==> src/rtl/fdiv_seq.sv <==
// rtl/fdiv_seq.sv - multi-cycle IEEE-754 single-precision divider, restoring radix-2
module fdiv_seq (
    input  logic        clk,
    input  logic        rst,
    input  logic        req,
    input  logic [31:0] x1,
    input  logic [31:0] x2,
    output logic        ready,
    output logic        done,
    output logic [31:0] y
);
    typedef enum logic [1:0] {IDLE, PREP, DIV, ROUND} state_t;

    state_t             state;
    logic [31:0]        a;
    logic [31:0]        b;
    logic [23:0]        mb;
    logic [24:0]        rem;
    logic [24:0]        q;
    logic signed [9:0]  e;
    logic [4:0]         cnt;

    logic [23:0]        ma_c;
    logic [23:0]        mb_c;
    logic               shift_c;
    logic signed [9:0]  e_c;
    logic               ge;
    logic [23:0]        diff;
    logic               sign;
    logic               za;
    logic               zb;
    logic               inc;
    logic               carry;
    logic [22:0]        mf;
    logic signed [9:0]  ef;
    logic [31:0]        y_c;

    assign ma_c    = {1'b1, a[22:0]};
    assign mb_c    = {1'b1, b[22:0]};
    assign shift_c = ma_c < mb_c;
    assign e_c     = $signed({2'b00, a[30:23]}) - $signed({2'b00, b[30:23]})
                   + 10'sd127 - (shift_c ? 10'sd1 : 10'sd0);

    // Remainder stays below 2*mb, so the difference always fits in 24 bits.
    assign ge   = rem >= {1'b0, mb};
    assign diff = ge ? 24'(rem - {1'b0, mb}) : rem[23:0];

    assign sign  = a[31] ^ b[31];
    assign za    = a[30:23] == 8'd0;
    assign zb    = b[30:23] == 8'd0;
    assign inc   = q[0] & ((rem != 25'd0) | q[1]);
    assign carry = inc & (&q[24:1]);
    assign mf    = q[23:1] + {22'd0, inc};
    assign ef    = carry ? e + 10'sd1 : e;

    always_comb begin
        y_c = {sign, ef[7:0], mf};
        if (za && zb)
            y_c = 32'h7FC00000;
        else if (zb)
            y_c = {sign, 8'hFF, 23'h0};
        else if (za)
            y_c = {sign, 31'h0};
        else if (ef >= 10'sd255)
            y_c = {sign, 8'hFF, 23'h0};
        else if (ef <= 10'sd0)
            y_c = {sign, 31'h0};
    end

    always_ff @(posedge clk) begin
        if (rst) begin
            state <= IDLE;
            ready <= 1'b1;
            done  <= 1'b0;
            y     <= 32'h0;
            cnt   <= 5'd0;
        end else begin
            done <= 1'b0;
            case (state)
                IDLE: begin
                    if (req) begin
                        a     <= x1;
                        b     <= x2;
                        ready <= 1'b0;
                        state <= PREP;
                    end
                end
                PREP: begin
                    rem   <= shift_c ? {ma_c, 1'b0} : {1'b0, ma_c};
                    mb    <= mb_c;
                    e     <= e_c;
                    q     <= 25'd0;
                    cnt   <= 5'd0;
                    state <= DIV;
                end
                DIV: begin
                    rem <= {diff, 1'b0};
                    q   <= {q[23:0], ge};
                    cnt <= cnt + 5'd1;
                    if (cnt == 5'd24)
                        state <= ROUND;
                end
                ROUND: begin
                    y     <= y_c;
                    done  <= 1'b1;
                    ready <= 1'b1;
                    state <= IDLE;
                end
                default: state <= IDLE;
            endcase
        end
    end
endmodule

==> config.mk <==
export PLATFORM = asap7
export DESIGN_NAME = fdiv_seq
export DESIGN_NICKNAME = d
export VERILOG_FILES = /design/src/rtl/fdiv_seq.sv
export SDC_FILE = /design/constraint.sdc
export NUM_CORES = 1
export LEC_CHECK = 0
export BUFFER_PORTS_ARGS = -buffer_cell BUFx2_ASAP7_75t_R
export CAP_MARGIN = 20
export CORE_MARGIN = 1
export CORE_UTILIZATION = 35
export CORNER = BC
export CTS_BUF_LIST = BUFx8_ASAP7_75t_R
export CTS_CLUSTER_DIAMETER = 50
export CTS_CLUSTER_SIZE = 12
export DETAILED_ROUTE_END_ITERATION = 8
export GPL_ROUTABILITY_DRIVEN = 0
export GPL_TIMING_DRIVEN = 1
export MAX_ROUTING_LAYER = M5
export SETUP_SLACK_MARGIN = 10.0
export SYNTH_ARGS = -nofsm -noshare
export SYNTH_HDL_FRONTEND = slang
export SYNTH_SLANG_ARGS = --single-unit
export TNS_END_PERCENT = 5
==> constraint.sdc <==
# times in ps, capacitances in fF
create_clock -name clk -period 720 [get_ports clk]
set_input_delay 72 -clock clk [delete_from_list [all_inputs] [get_ports clk]]
set_output_delay 72 -clock clk [all_outputs]
set_load 2 [all_outputs]
==> impl_results.md, run 1 <==
- Cts-stage hold buffer count: 0
- Critical Path End Type: flip-flop
- CTS tree: built
- Initial DRC Count: 312
- Final min period: 382.6 ps
- Leakage power: 106.7 nW
- DR WL/cell: 2.222 um
- Ratio of cells with drive above 1 in the final layout: 0.3487
- Synth top area share: 0.3483
- Final #Nets: 1340
- FILL cells: 2167
- GR Util M3: 0.1345
- Gate Count Post-Synth: 1218
- Die width: 23.21 um
- Max_cap viols: 0
- Largest net degree at the start of global routing: 93
- Die ar.: 538.5 um2
- CTS resizes: 0
- # clock sinks: 188
- Die H: 23.21 um
- WHS: 32.49 ps
- Routed WL: 3.189 mm
- YS warnings: 1
- CP max FO: 28
- Max-slew violation count: 0
- Status: finished, final reports clean
- Fin crit share: 0.5313
- Total GRT Usage: 0.09438
- Register area: 54.82 um2
- First-pass GRT wire length: 5.020 mm
- Worst Skew: 4.616 ps
- Clk slew on worst S/H paths: 15 ps
- Setup TNS: 0 ps
- Total number of vias: 10565
- RSZ-0062 raised after global routing: no
- Synthesis-to-finish area growth: 7.281%
- Detailed Place HPWL: 2.423 mm
- Power Density: 11530 mW/mm2
- DRC errors left: 0
- Least-Margin Pin Slew: 197.0 ps
- Nature of the critical path startpoint: flip-flop
- Later-pin clock latency in the skew report: 51 ps
- Fmax: 2.614 GHz
- Worst Hold Class: input port to flip-flop
- Reg2reg setup slack: 337 ps
- GR Layer Usage M4: 0.02162
- Drt via density: 7.362
- TritonRoute pass-1 iters: 4
- Starting Density: 0.3531
- Most area-consuming cells after synthesis: DFFHQNx1 (35%), XNOR2x2 (8.6%), AO21x1 (7.0%)
- Overall power: 1.947 mW
- Setup CP Type: flip-flop to flip-flop
- Critical Path AT: 430 ps
- #FFs+latches synth: 188
- Area of the mapped netlist: 157.4 um2
- Syn Nets: 1289
- CORE AREA: 445.8 um2
- Antenna Nets Post-Route: 0
- Final Hold Viols: 0
- Distinct cells, synth: 45
- Gr ovfl total: 0
- # port buffers: 100
- CP required: 768 ps
- # setup viols final: 0
- FFs w/ async S/R, synth: 0
- CTS H-tree depth: 4
- Post-CTS Setup Bufs: 0
- CTS buffer count: 17
- Primary FF master, synth: DFFHQNx1
- Num rows: 78
- Register area share after synthesis: 0.3483
- Multi-input gate area: 91.18 um2
- CTS Root Cell: BUFx8
- Maximum vdd drop: 0.002872 V
- Busiest metal layer after global routing: M2
- Antenna fix cells: 0
- CTS Buffer Depth: 2
- Worst slew margin: 0.3843
- Average size of a mapped cell: 0.1292 um2
- Post-synth top area cell: DFFHQNx1
- Number of global-route vias before repair: 9718
- GR Util M2: 0.1818
- IO Pins: 101
-- where the power goes --
group | internal [mW] | switching [mW] | total, mW
Combinational | 0.574 | 0.409 | 0.983
Clock | 0.118 | 0.153 | 0.271
Sequential | 0.547 | 0.146 | 0.693
-- logic make-up after synthesis --
family                     count (synthesis)  share of synthesized area
adders and majority gates                 25                    0.02269
AOI/OAI and AO/OA                        341                     0.2490
and+or+nand+nor                          357                     0.2070
DFF                                      188                     0.3483
xor gates and xnor gates                  98                    0.09985
buffers and inverters                    209                    0.07318
-- critical path, cell delays in order, from the launching register on --
cell	delay, ps
DFFHQNx1	78
INVx1	32
OR3x1	87
AND2x2	71
INVx2	67
OAI22x1	18
AO21x1	20
-- stage by stage --
stage	area (um2)	instances	worst slack, ps	util
2_1_floorplan	157.4	1218	395.4	-
3_3_place_gp	164.3	1406	336.6	0.3687
3_5_place_dp	164.3	1406	332.5	0.3687
4_1_cts	168.9	1435	335.8	0.3788
5_1_grt	168.9	1435	320.7	0.3788
6_report	168.9	1435	337.4	0.3788
-- final cells by class --
| cell class | instances | share of cell area |
|---|---|---|
| clock buffers | 17 | 0.01761 |
| repair buffers | 103 | 0.04542 |
| well taps | 156 | 0.02694 |
| multi-input cells | 821 | 0.5400 |
| flip-flops and latches | 188 | 0.3246 |
| inverters | 138 | 0.03626 |
| clock inverters | 12 | 0.009152 |
-- cell usage in the layout, fill, tap and decap left out, drive strengths merged, types with 32 or more instances in the layout --
cell      n
BUF     120
DFFHQN  188
AO21    126
NOR2     84
AND2     76
INV     148
AO32     32
OA21     41
NAND2    72
XNOR2    84
OR3      40
-- worst paths after layout --
kind | from | to | cells after the start
worst max register to register | state[1]$_SDFFE_PP0P_ | rem[23]$_DFFE_PP_ | 6
worst max-delay path | state[1]$_SDFFE_PP0P_ | rem[23]$_DFFE_PP_ | 6
worst min register to register | q[24]$_SDFFCE_PN0P_ | q[24]$_SDFFCE_PN0P_ | 1
worst min-delay path | x1[18] | a[18]$_DFFE_PP_ | 2
-- per-layer routing --
metal / share of wire / routed length [um]
M2: 0.46 / 1468
M3: 0.45 / 1438
M4: 0.067 / 213
M5: 0.021 / 68
M6: 0 / 0
M7: 0 / 0
-- synth_stat cells, types with 14 or more instances --
cell type / instances
AO222x2: 16
AO32x1: 32
INVx1: 136
BUFx2: 66
DFFHQNx1: 188
OR3x1: 38
AO22x1: 16
OA21x2: 41
OA211x2: 30
AND4x1: 19
AOI21x1: 14
XNOR2x2: 84
MAJx2: 21
AO21x1: 126
NAND2x1: 72
XOR2x2: 14
NOR2x1: 84
AND2x2: 75
AND3x1: 24
OR2x2: 14
OAI22x1: 27
-- state kept, by name (all words and copies together), names as in the netlist --
signal  flops
mb         23
ready       1
e          10
rem        25
q          25
state       2
y          32
b          32
done        1
a          32
cnt         5
Note: power is estimated with default switching activity, not from simulation.
==> inputs of run 2 (changes only) <==
==> constraint.sdc (replaced) <==
# times in ps, capacitances in fF
create_clock -name clk -period 320 [get_ports clk]
set_input_delay 32 -clock clk [delete_from_list [all_inputs] [get_ports clk]]
set_output_delay 32 -clock clk [all_outputs]
set_load 2 [all_outputs]
==> run 2 against run 1 <==
Non-clock buffer count increased by 188. Fmax increased by 25%. Final cell count increased by 13%. Critical path type unchanged. Sequential share of layout area decreased by 2.8 points. Clock skew increased by 0.36 ps. Largest cell class unchanged. Wire length increased by 4.8%. Flip-flop and latch count unchanged. Setup slack got worse by 320 ps. Critical endpoint is now e[8]$_DFFE_PP_. Highest routed layer unchanged. Combinational power increased by 150%.
==> impl_results.md, run 2 (synthesized netlist as in run 1, its figures left out) <==
- CTS Root Cell: BUFx8
- M3 wire len: 1.537 mm
- Later-pin clock latency in the skew report: 54 ps
- Bufs and invs on worst path: 3
- Switching Fraction: 0.3620
- Drt via density: 7.018
- Biggest regs: a: 32 flops, b: 32 flops, y: 32 flops
- Worst r2r src: b[23]$_DFFE_PP_
- CORE AREA: 445.8 um2
- Fin crit share: 0.9580
- Power Density: 24710 mW/mm2
- CTS buffer count: 17
- Levels on crit path: 14
- Leakage power: 120.2 nW
- Gr ovfl total: 0
- Final #Nets: 1528
- FILL cells: 2133
- Critical Path End Type: flip-flop
- DRC errors left: 0
- CP max FO: 3
- Worst setup path startpoint: b[23]$_DFFE_PP_
- CTS Buffer Depth: 2
- Min-delay src: x2[0]
- Initial DRC Count: 333
- Setup CP Type: flip-flop to flip-flop
- Combinational power share: 0.529
- Critical Path AT: 350 ps
- Reg2reg setup slack: 13 ps
- Antenna fix cells: 0
- Status: finished, final reports clean
- Clk network pwr share: 0.145
- Antenna Nets Post-Route: 0
- Number of global-route vias before repair: 10443
- # clock sinks: 188
- Sequential Power Share: 0.326
- Num rows: 78
- # setup viols final: 0
- Die ar.: 538.5 um2
- Ratio of cells with drive above 1 in the final layout: 0.4333
- Net Sw Power: 1.656 mW
- DR WL/cell: 2.055 um
- Multi-input gate area: 91.21 um2
- Internal power: 2.918 mW
- Max-slew violation count: 0
- CTS H-tree depth: 4
- Delay-heaviest family, CP: XOR/XNOR gates
- Routed WL: 3.342 mm
- IO Pins: 101
- Max incr delay on CP: 39 ps
- End of the worst register-to-register path: e[8]$_DFFE_PP_
- Fmax: 3.262 GHz
- Worst reg2reg path depth: 14
- Maximum vdd drop: 0.006178 V
- Commonest non-fill, non-tap cells in the layout: BUFx2 (213), DFFHQNx1 (188), INVx1 (138), AO21x1 (126)
- CP Cell Sequence: INVx1, NAND2x1, FAx1, INVx1, FAx1, INVx1, FAx1, XNOR2x2, XNOR2x2, AND4x1, OA211x2, AO21x1, XNOR2x2, OA21x2
- Clk slew on worst S/H paths: 16 ps
- Starting Density: 0.3531
- Die width: 23.21 um
- CP max stage cell: DFFHQNx1
- CTS resizes: 0
- M4 WL: 221 um
- Synthesis-to-finish area growth: 17.60%
- Detailed Place HPWL: 2.550 mm
- Worst Skew: 4.976 ps
- Overall power: 4.574 mW
- Setup TNS: 0 ps
- # port buffers: 100
- Commonest non-fill, non-tap cell in the layout: BUFx2
- TritonRoute pass-1 iters: 4
- Largest net degree at the start of global routing: 50
- Total number of vias: 11412
- CTS tree: built
- Nature of the critical path startpoint: flip-flop
- CP required: 364 ps
- First-pass GRT wire length: 5.265 mm
- Worst slew margin: 0.6014
- M2 WL: 1.515 mm
- Max_cap viols: 0
- Worst Hold Class: input port to flip-flop
- Final min period: 306.6 ps
- RSZ-0062 raised after global routing: yes
- Least-Margin Pin Slew: 127.5 ps
- Register area: 54.82 um2
- CP Capture Point: e[8]$_DFFE_PP_
- Die H: 23.21 um
- Final Hold Viols: 0
- Total GRT Usage: 0.09979
[run 2: changes by cell type in the layout (fill, tap and decap cells not counted), sizes merged]
cell,change
BUF,+188
INV,-1
CKINVDC,+4
[run 2: per-layer routing]
layer,up-vias,GRT usage,share of wire
M1,4671,-,-
M2,6265,0.1914,0.45
M3,405,0.1425,0.46
M4,71,0.02430,0.066
M5,0,0.01711,0.020
M6,0,-,0
M7,-,-,0
[run 2: power groups by stage]
stage / combinational (mW) / clock [mW] / sequential [mW]
detailed placement: 2.38 / 0 / 1.52
CTS: 2.42 / 0.675 / 1.49
global placement: 2.38 / 0 / 1.52
finish: 2.42 / 0.663 / 1.49
global route: 2.52 / 0.700 / 1.51
floorplan: 2.12 / 0 / 1.48
[run 2: how the worst min path moves through the flow]
stage / cells past startpoint / slack [ps] / to
floorplan: 1 / 27 / cnt[4]$_SDFFE_PP0P_
global placement: 1 / 35 / q[24]$_SDFFCE_PN0P_
detailed placement: 1 / 35 / q[24]$_SDFFCE_PN0P_
CTS: 3 / 0.01 / a[30]$_DFFE_PP_
global route: 3 / 0.1 / a[19]$_DFFE_PP_
finish: 3 / 4 / b[0]$_DFFE_PP_
[run 2: timing repair]
| action | CTS | global route |
|---|---|---|
| hold endpoints to repair | 66 | 11 |
| cloned | 0 | 0 |
| setup endpoints to repair | 1 | 24 |
| hold buffers | 102 | 11 |
| setup buffers | 2 | 0 |
| pin swaps | 2 | 2 |
[run 2: area by class of cell]
cell class / count / area share
Multi-Input combinational cell: 821 / 0.4928
Sequential cell: 188 / 0.2962
Timing Repair Buffer: 291 / 0.1220
Clock buffer: 17 / 0.01607
Tap cell: 156 / 0.02457
Inverter: 138 / 0.03308
Clock inverter: 15 / 0.01536
[run 2: worst reg2reg max path: cells and delay by family, from the launching register on]
family                     cells  stage delay, ps
xor gates and xnor gates       3              74
AOI/OAI and AO/OA              3              65
adders and majority gates      3              61
DFF                            1              39
buffers and inverters          3              36
and+or+nand+nor                2              24
[run 2: through the flow]
stage | setup WS (ps) | std cells | instance area [um2] | hold slack (ps) | util
CTS | 10.93 | 1615 | 184.3 | 0.01146 | 0.4134
global route | 1.572 | 1626 | 185.1 | 0.09823 | 0.4152
detailed placement | 4.614 | 1479 | 170.9 | 35.21 | 0.3833
finish | 13.44 | 1626 | 185.1 | 3.568 | 0.4152
global placement | 7.186 | 1479 | 170.9 | 35.14 | 0.3833
floorplan | 1.760 | 1218 | 157.4 | 26.73 | -
==> inputs of run 3 (changes only) <==
--- a/config.mk
+++ b/config.mk
@@ -7,7 +7,7 @@
 export LEC_CHECK = 0
 export BUFFER_PORTS_ARGS = -buffer_cell BUFx2_ASAP7_75t_R
 export CAP_MARGIN = 20
-export CORE_MARGIN = 1
+export CORE_MARGIN = 1.5
 export CORE_UTILIZATION = 35
 export CORNER = BC
 export CTS_BUF_LIST = BUFx8_ASAP7_75t_R
@@ -18,6 +18,7 @@
 export GPL_TIMING_DRIVEN = 1
 export MAX_ROUTING_LAYER = M5
 export SETUP_SLACK_MARGIN = 10.0
+export SKIP_CTS_REPAIR_TIMING = 1
 export SYNTH_ARGS = -nofsm -noshare
 export SYNTH_HDL_FRONTEND = slang
 export SYNTH_SLANG_ARGS = --single-unit
==> run 3 against run 2 <==
Global-route usage is 0.87 points lower. Flip-flop and latch count is the same. Total power grew 0.94%. Sequential power is essentially flat. Final cell count is 2.4% lower. Utilization fell by 0.58 points. Wire length up 3.1%. Via count down 1.8%. Non-clock buffer count shrank 39. Fmax shrank 1.5%. Largest power group unchanged.
==> impl_results.md, run 3 (synthesized netlist as in run 1, its figures left out) <==
- Status: finished, final reports clean
- DRC errors left: 0
- CORE AREA: 445.8 um2
- Maximum vdd drop: 0.005880 V
- Number of global-route vias before repair: 10035
- # port buffers: 100
- Biggest regs: a: 32 flops, b: 32 flops, y: 32 flops
- IO Pins: 101
- Starting Density: 0.3531
- CTS Buffer Depth: 2
- Commonest non-fill, non-tap cells in the layout: DFFHQNx1 (188), BUFx2 (173), INVx1 (136), AO21x1 (124)
- Die width: 24.21 um
- Worst slew margin: 0.5863
- Die H: 24.21 um
- Final Hold Viols: 0
- Final min period: 311.1 ps
- Largest net degree at the start of global routing: 47
- Drt via density: 7.064
- Die ar.: 585.9 um2
- CP max FO: 5
- First-pass GRT wire length: 5.303 mm
- GR Layer Usage M4: 0.02061
- Ratio of cells with drive above 1 in the final layout: 0.4221
- Total number of vias: 11211
- Antenna Nets Post-Route: 0
- Total GRT Usage: 0.09108
- CTS H-tree depth: 4
- Max-slew violation count: 0
- CTS Root Cell: BUFx8
- Fin crit share: 0.9722
- Later-pin clock latency in the skew report: 54 ps
- Antenna fix cells: 0
- GR Util M3: 0.1325
- Detailed Place HPWL: 2.645 mm
- Multi-input gate area: 91.39 um2
- Critical Path End Type: flip-flop
- Worst setup margin: 8.892 ps
- Reg2reg setup slack: 9 ps
- Commonest non-fill, non-tap cell in the layout: DFFHQNx1
- Placed Cells: 1482
- Worst Skew: 5.717 ps
- Worst slack at placement: 5.676 ps
- Gr ovfl total: 0
- FILL cells: 2132
- CTS tree: built
- Initial DRC Count: 354
- Setup TNS: 0 ps
- Register area: 54.82 um2
- DR WL/cell: 2.171 um
- Setup CP Type: flip-flop to flip-flop
- Leakage power: 119.2 nW
- RSZ-0062 raised after global routing: yes
- Nature of the critical path startpoint: flip-flop
- Worst Hold Class: input port to flip-flop
- Max_cap viols: 0
- CTS buffer count: 17
- # clock sinks: 188
- Non-Filler Instances: 1587
- # setup viols final: 0
- Busiest metal layer after global routing: M2
- CP required: 363 ps
- Post-layout util: 0.4095
- TritonRoute pass-1 iters: 4
- GR Util M2: 0.1703
- Num rows: 78
- Fmax: 3.214 GHz
- Least-Margin Pin Slew: 132.4 ps
- Power Density: 25290 mW/mm2
- Critical Path AT: 354 ps
- Clk slew on worst S/H paths: 17 ps
- Routed WL: 3.445 mm
- Synthesis-to-finish area growth: 15.97%
- Final #Nets: 1489
-- run 3: layout make-up --
type,instances,share of cell area
multi-input cells,821,0.5006
well taps,156,0.02492
repair buffers,252,0.1085
flip-flops and latches,188,0.3003
inverters,138,0.03355
clock buffers,18,0.01725
clock inverters,14,0.01478
-- run 3: layer usage --
metal / wire [um] / up-vias / part of all wire
M7: 0 / - / 0
M4: 211 / 84 / 0.061
M1: - / 4593 / -
M2: 1534 / 6109 / 0.45
M5: 88 / 0 / 0.026
M3: 1610 / 425 / 0.47
M6: 0 / 0 / 0
-- run 3: path summary, 6_finish.rpt --
| kind | startpoint | to | depth (start not counted) |
|---|---|---|---|
| setup / recovery | q[1]$_SDFFCE_PN0P_ | y[14]$_SDFFE_PP0P_ | 10 |
| hold reg to reg | q[24]$_SDFFCE_PN0P_ | q[24]$_SDFFCE_PN0P_ | 1 |
| setup reg to reg | q[1]$_SDFFCE_PN0P_ | y[14]$_SDFFE_PP0P_ | 10 |
| hold / removal | x2[20] | b[20]$_DFFE_PP_ | 3 |
-- run 3: critical path, stage by stage, from the launching register on --
cell and delay (ps):
DFFHQNx1 44, OR4x1 30, OR2x2 21, OR3x2 29, OR2x2 22, OR3x2 30, OR3x2 33, OR3x1 28
OR2x2 21, XOR2x2 24, AO32x1 17
-- run 3: power breakdown --
part | internal, mW | switching [mW] | leakage (nW) | total, mW
registers | 1.23 | 0.255 | 29.6 | 1.48
logic | 1.41 | 1.03 | 85.4 | 2.44
clock network | 0.299 | 0.399 | 4.22 | 0.697
-- run 3: stage by stage --
stage               power [mW]  area, um2  hold WS [ps]
floorplan                3.599      157.4         26.73
finish                   4.617      182.5         3.340
global placement         3.911      171.2         35.20
global route             4.764      182.5       -0.1193
detailed placement       3.918      171.2         35.32
CTS                      4.601      177.0        -15.08
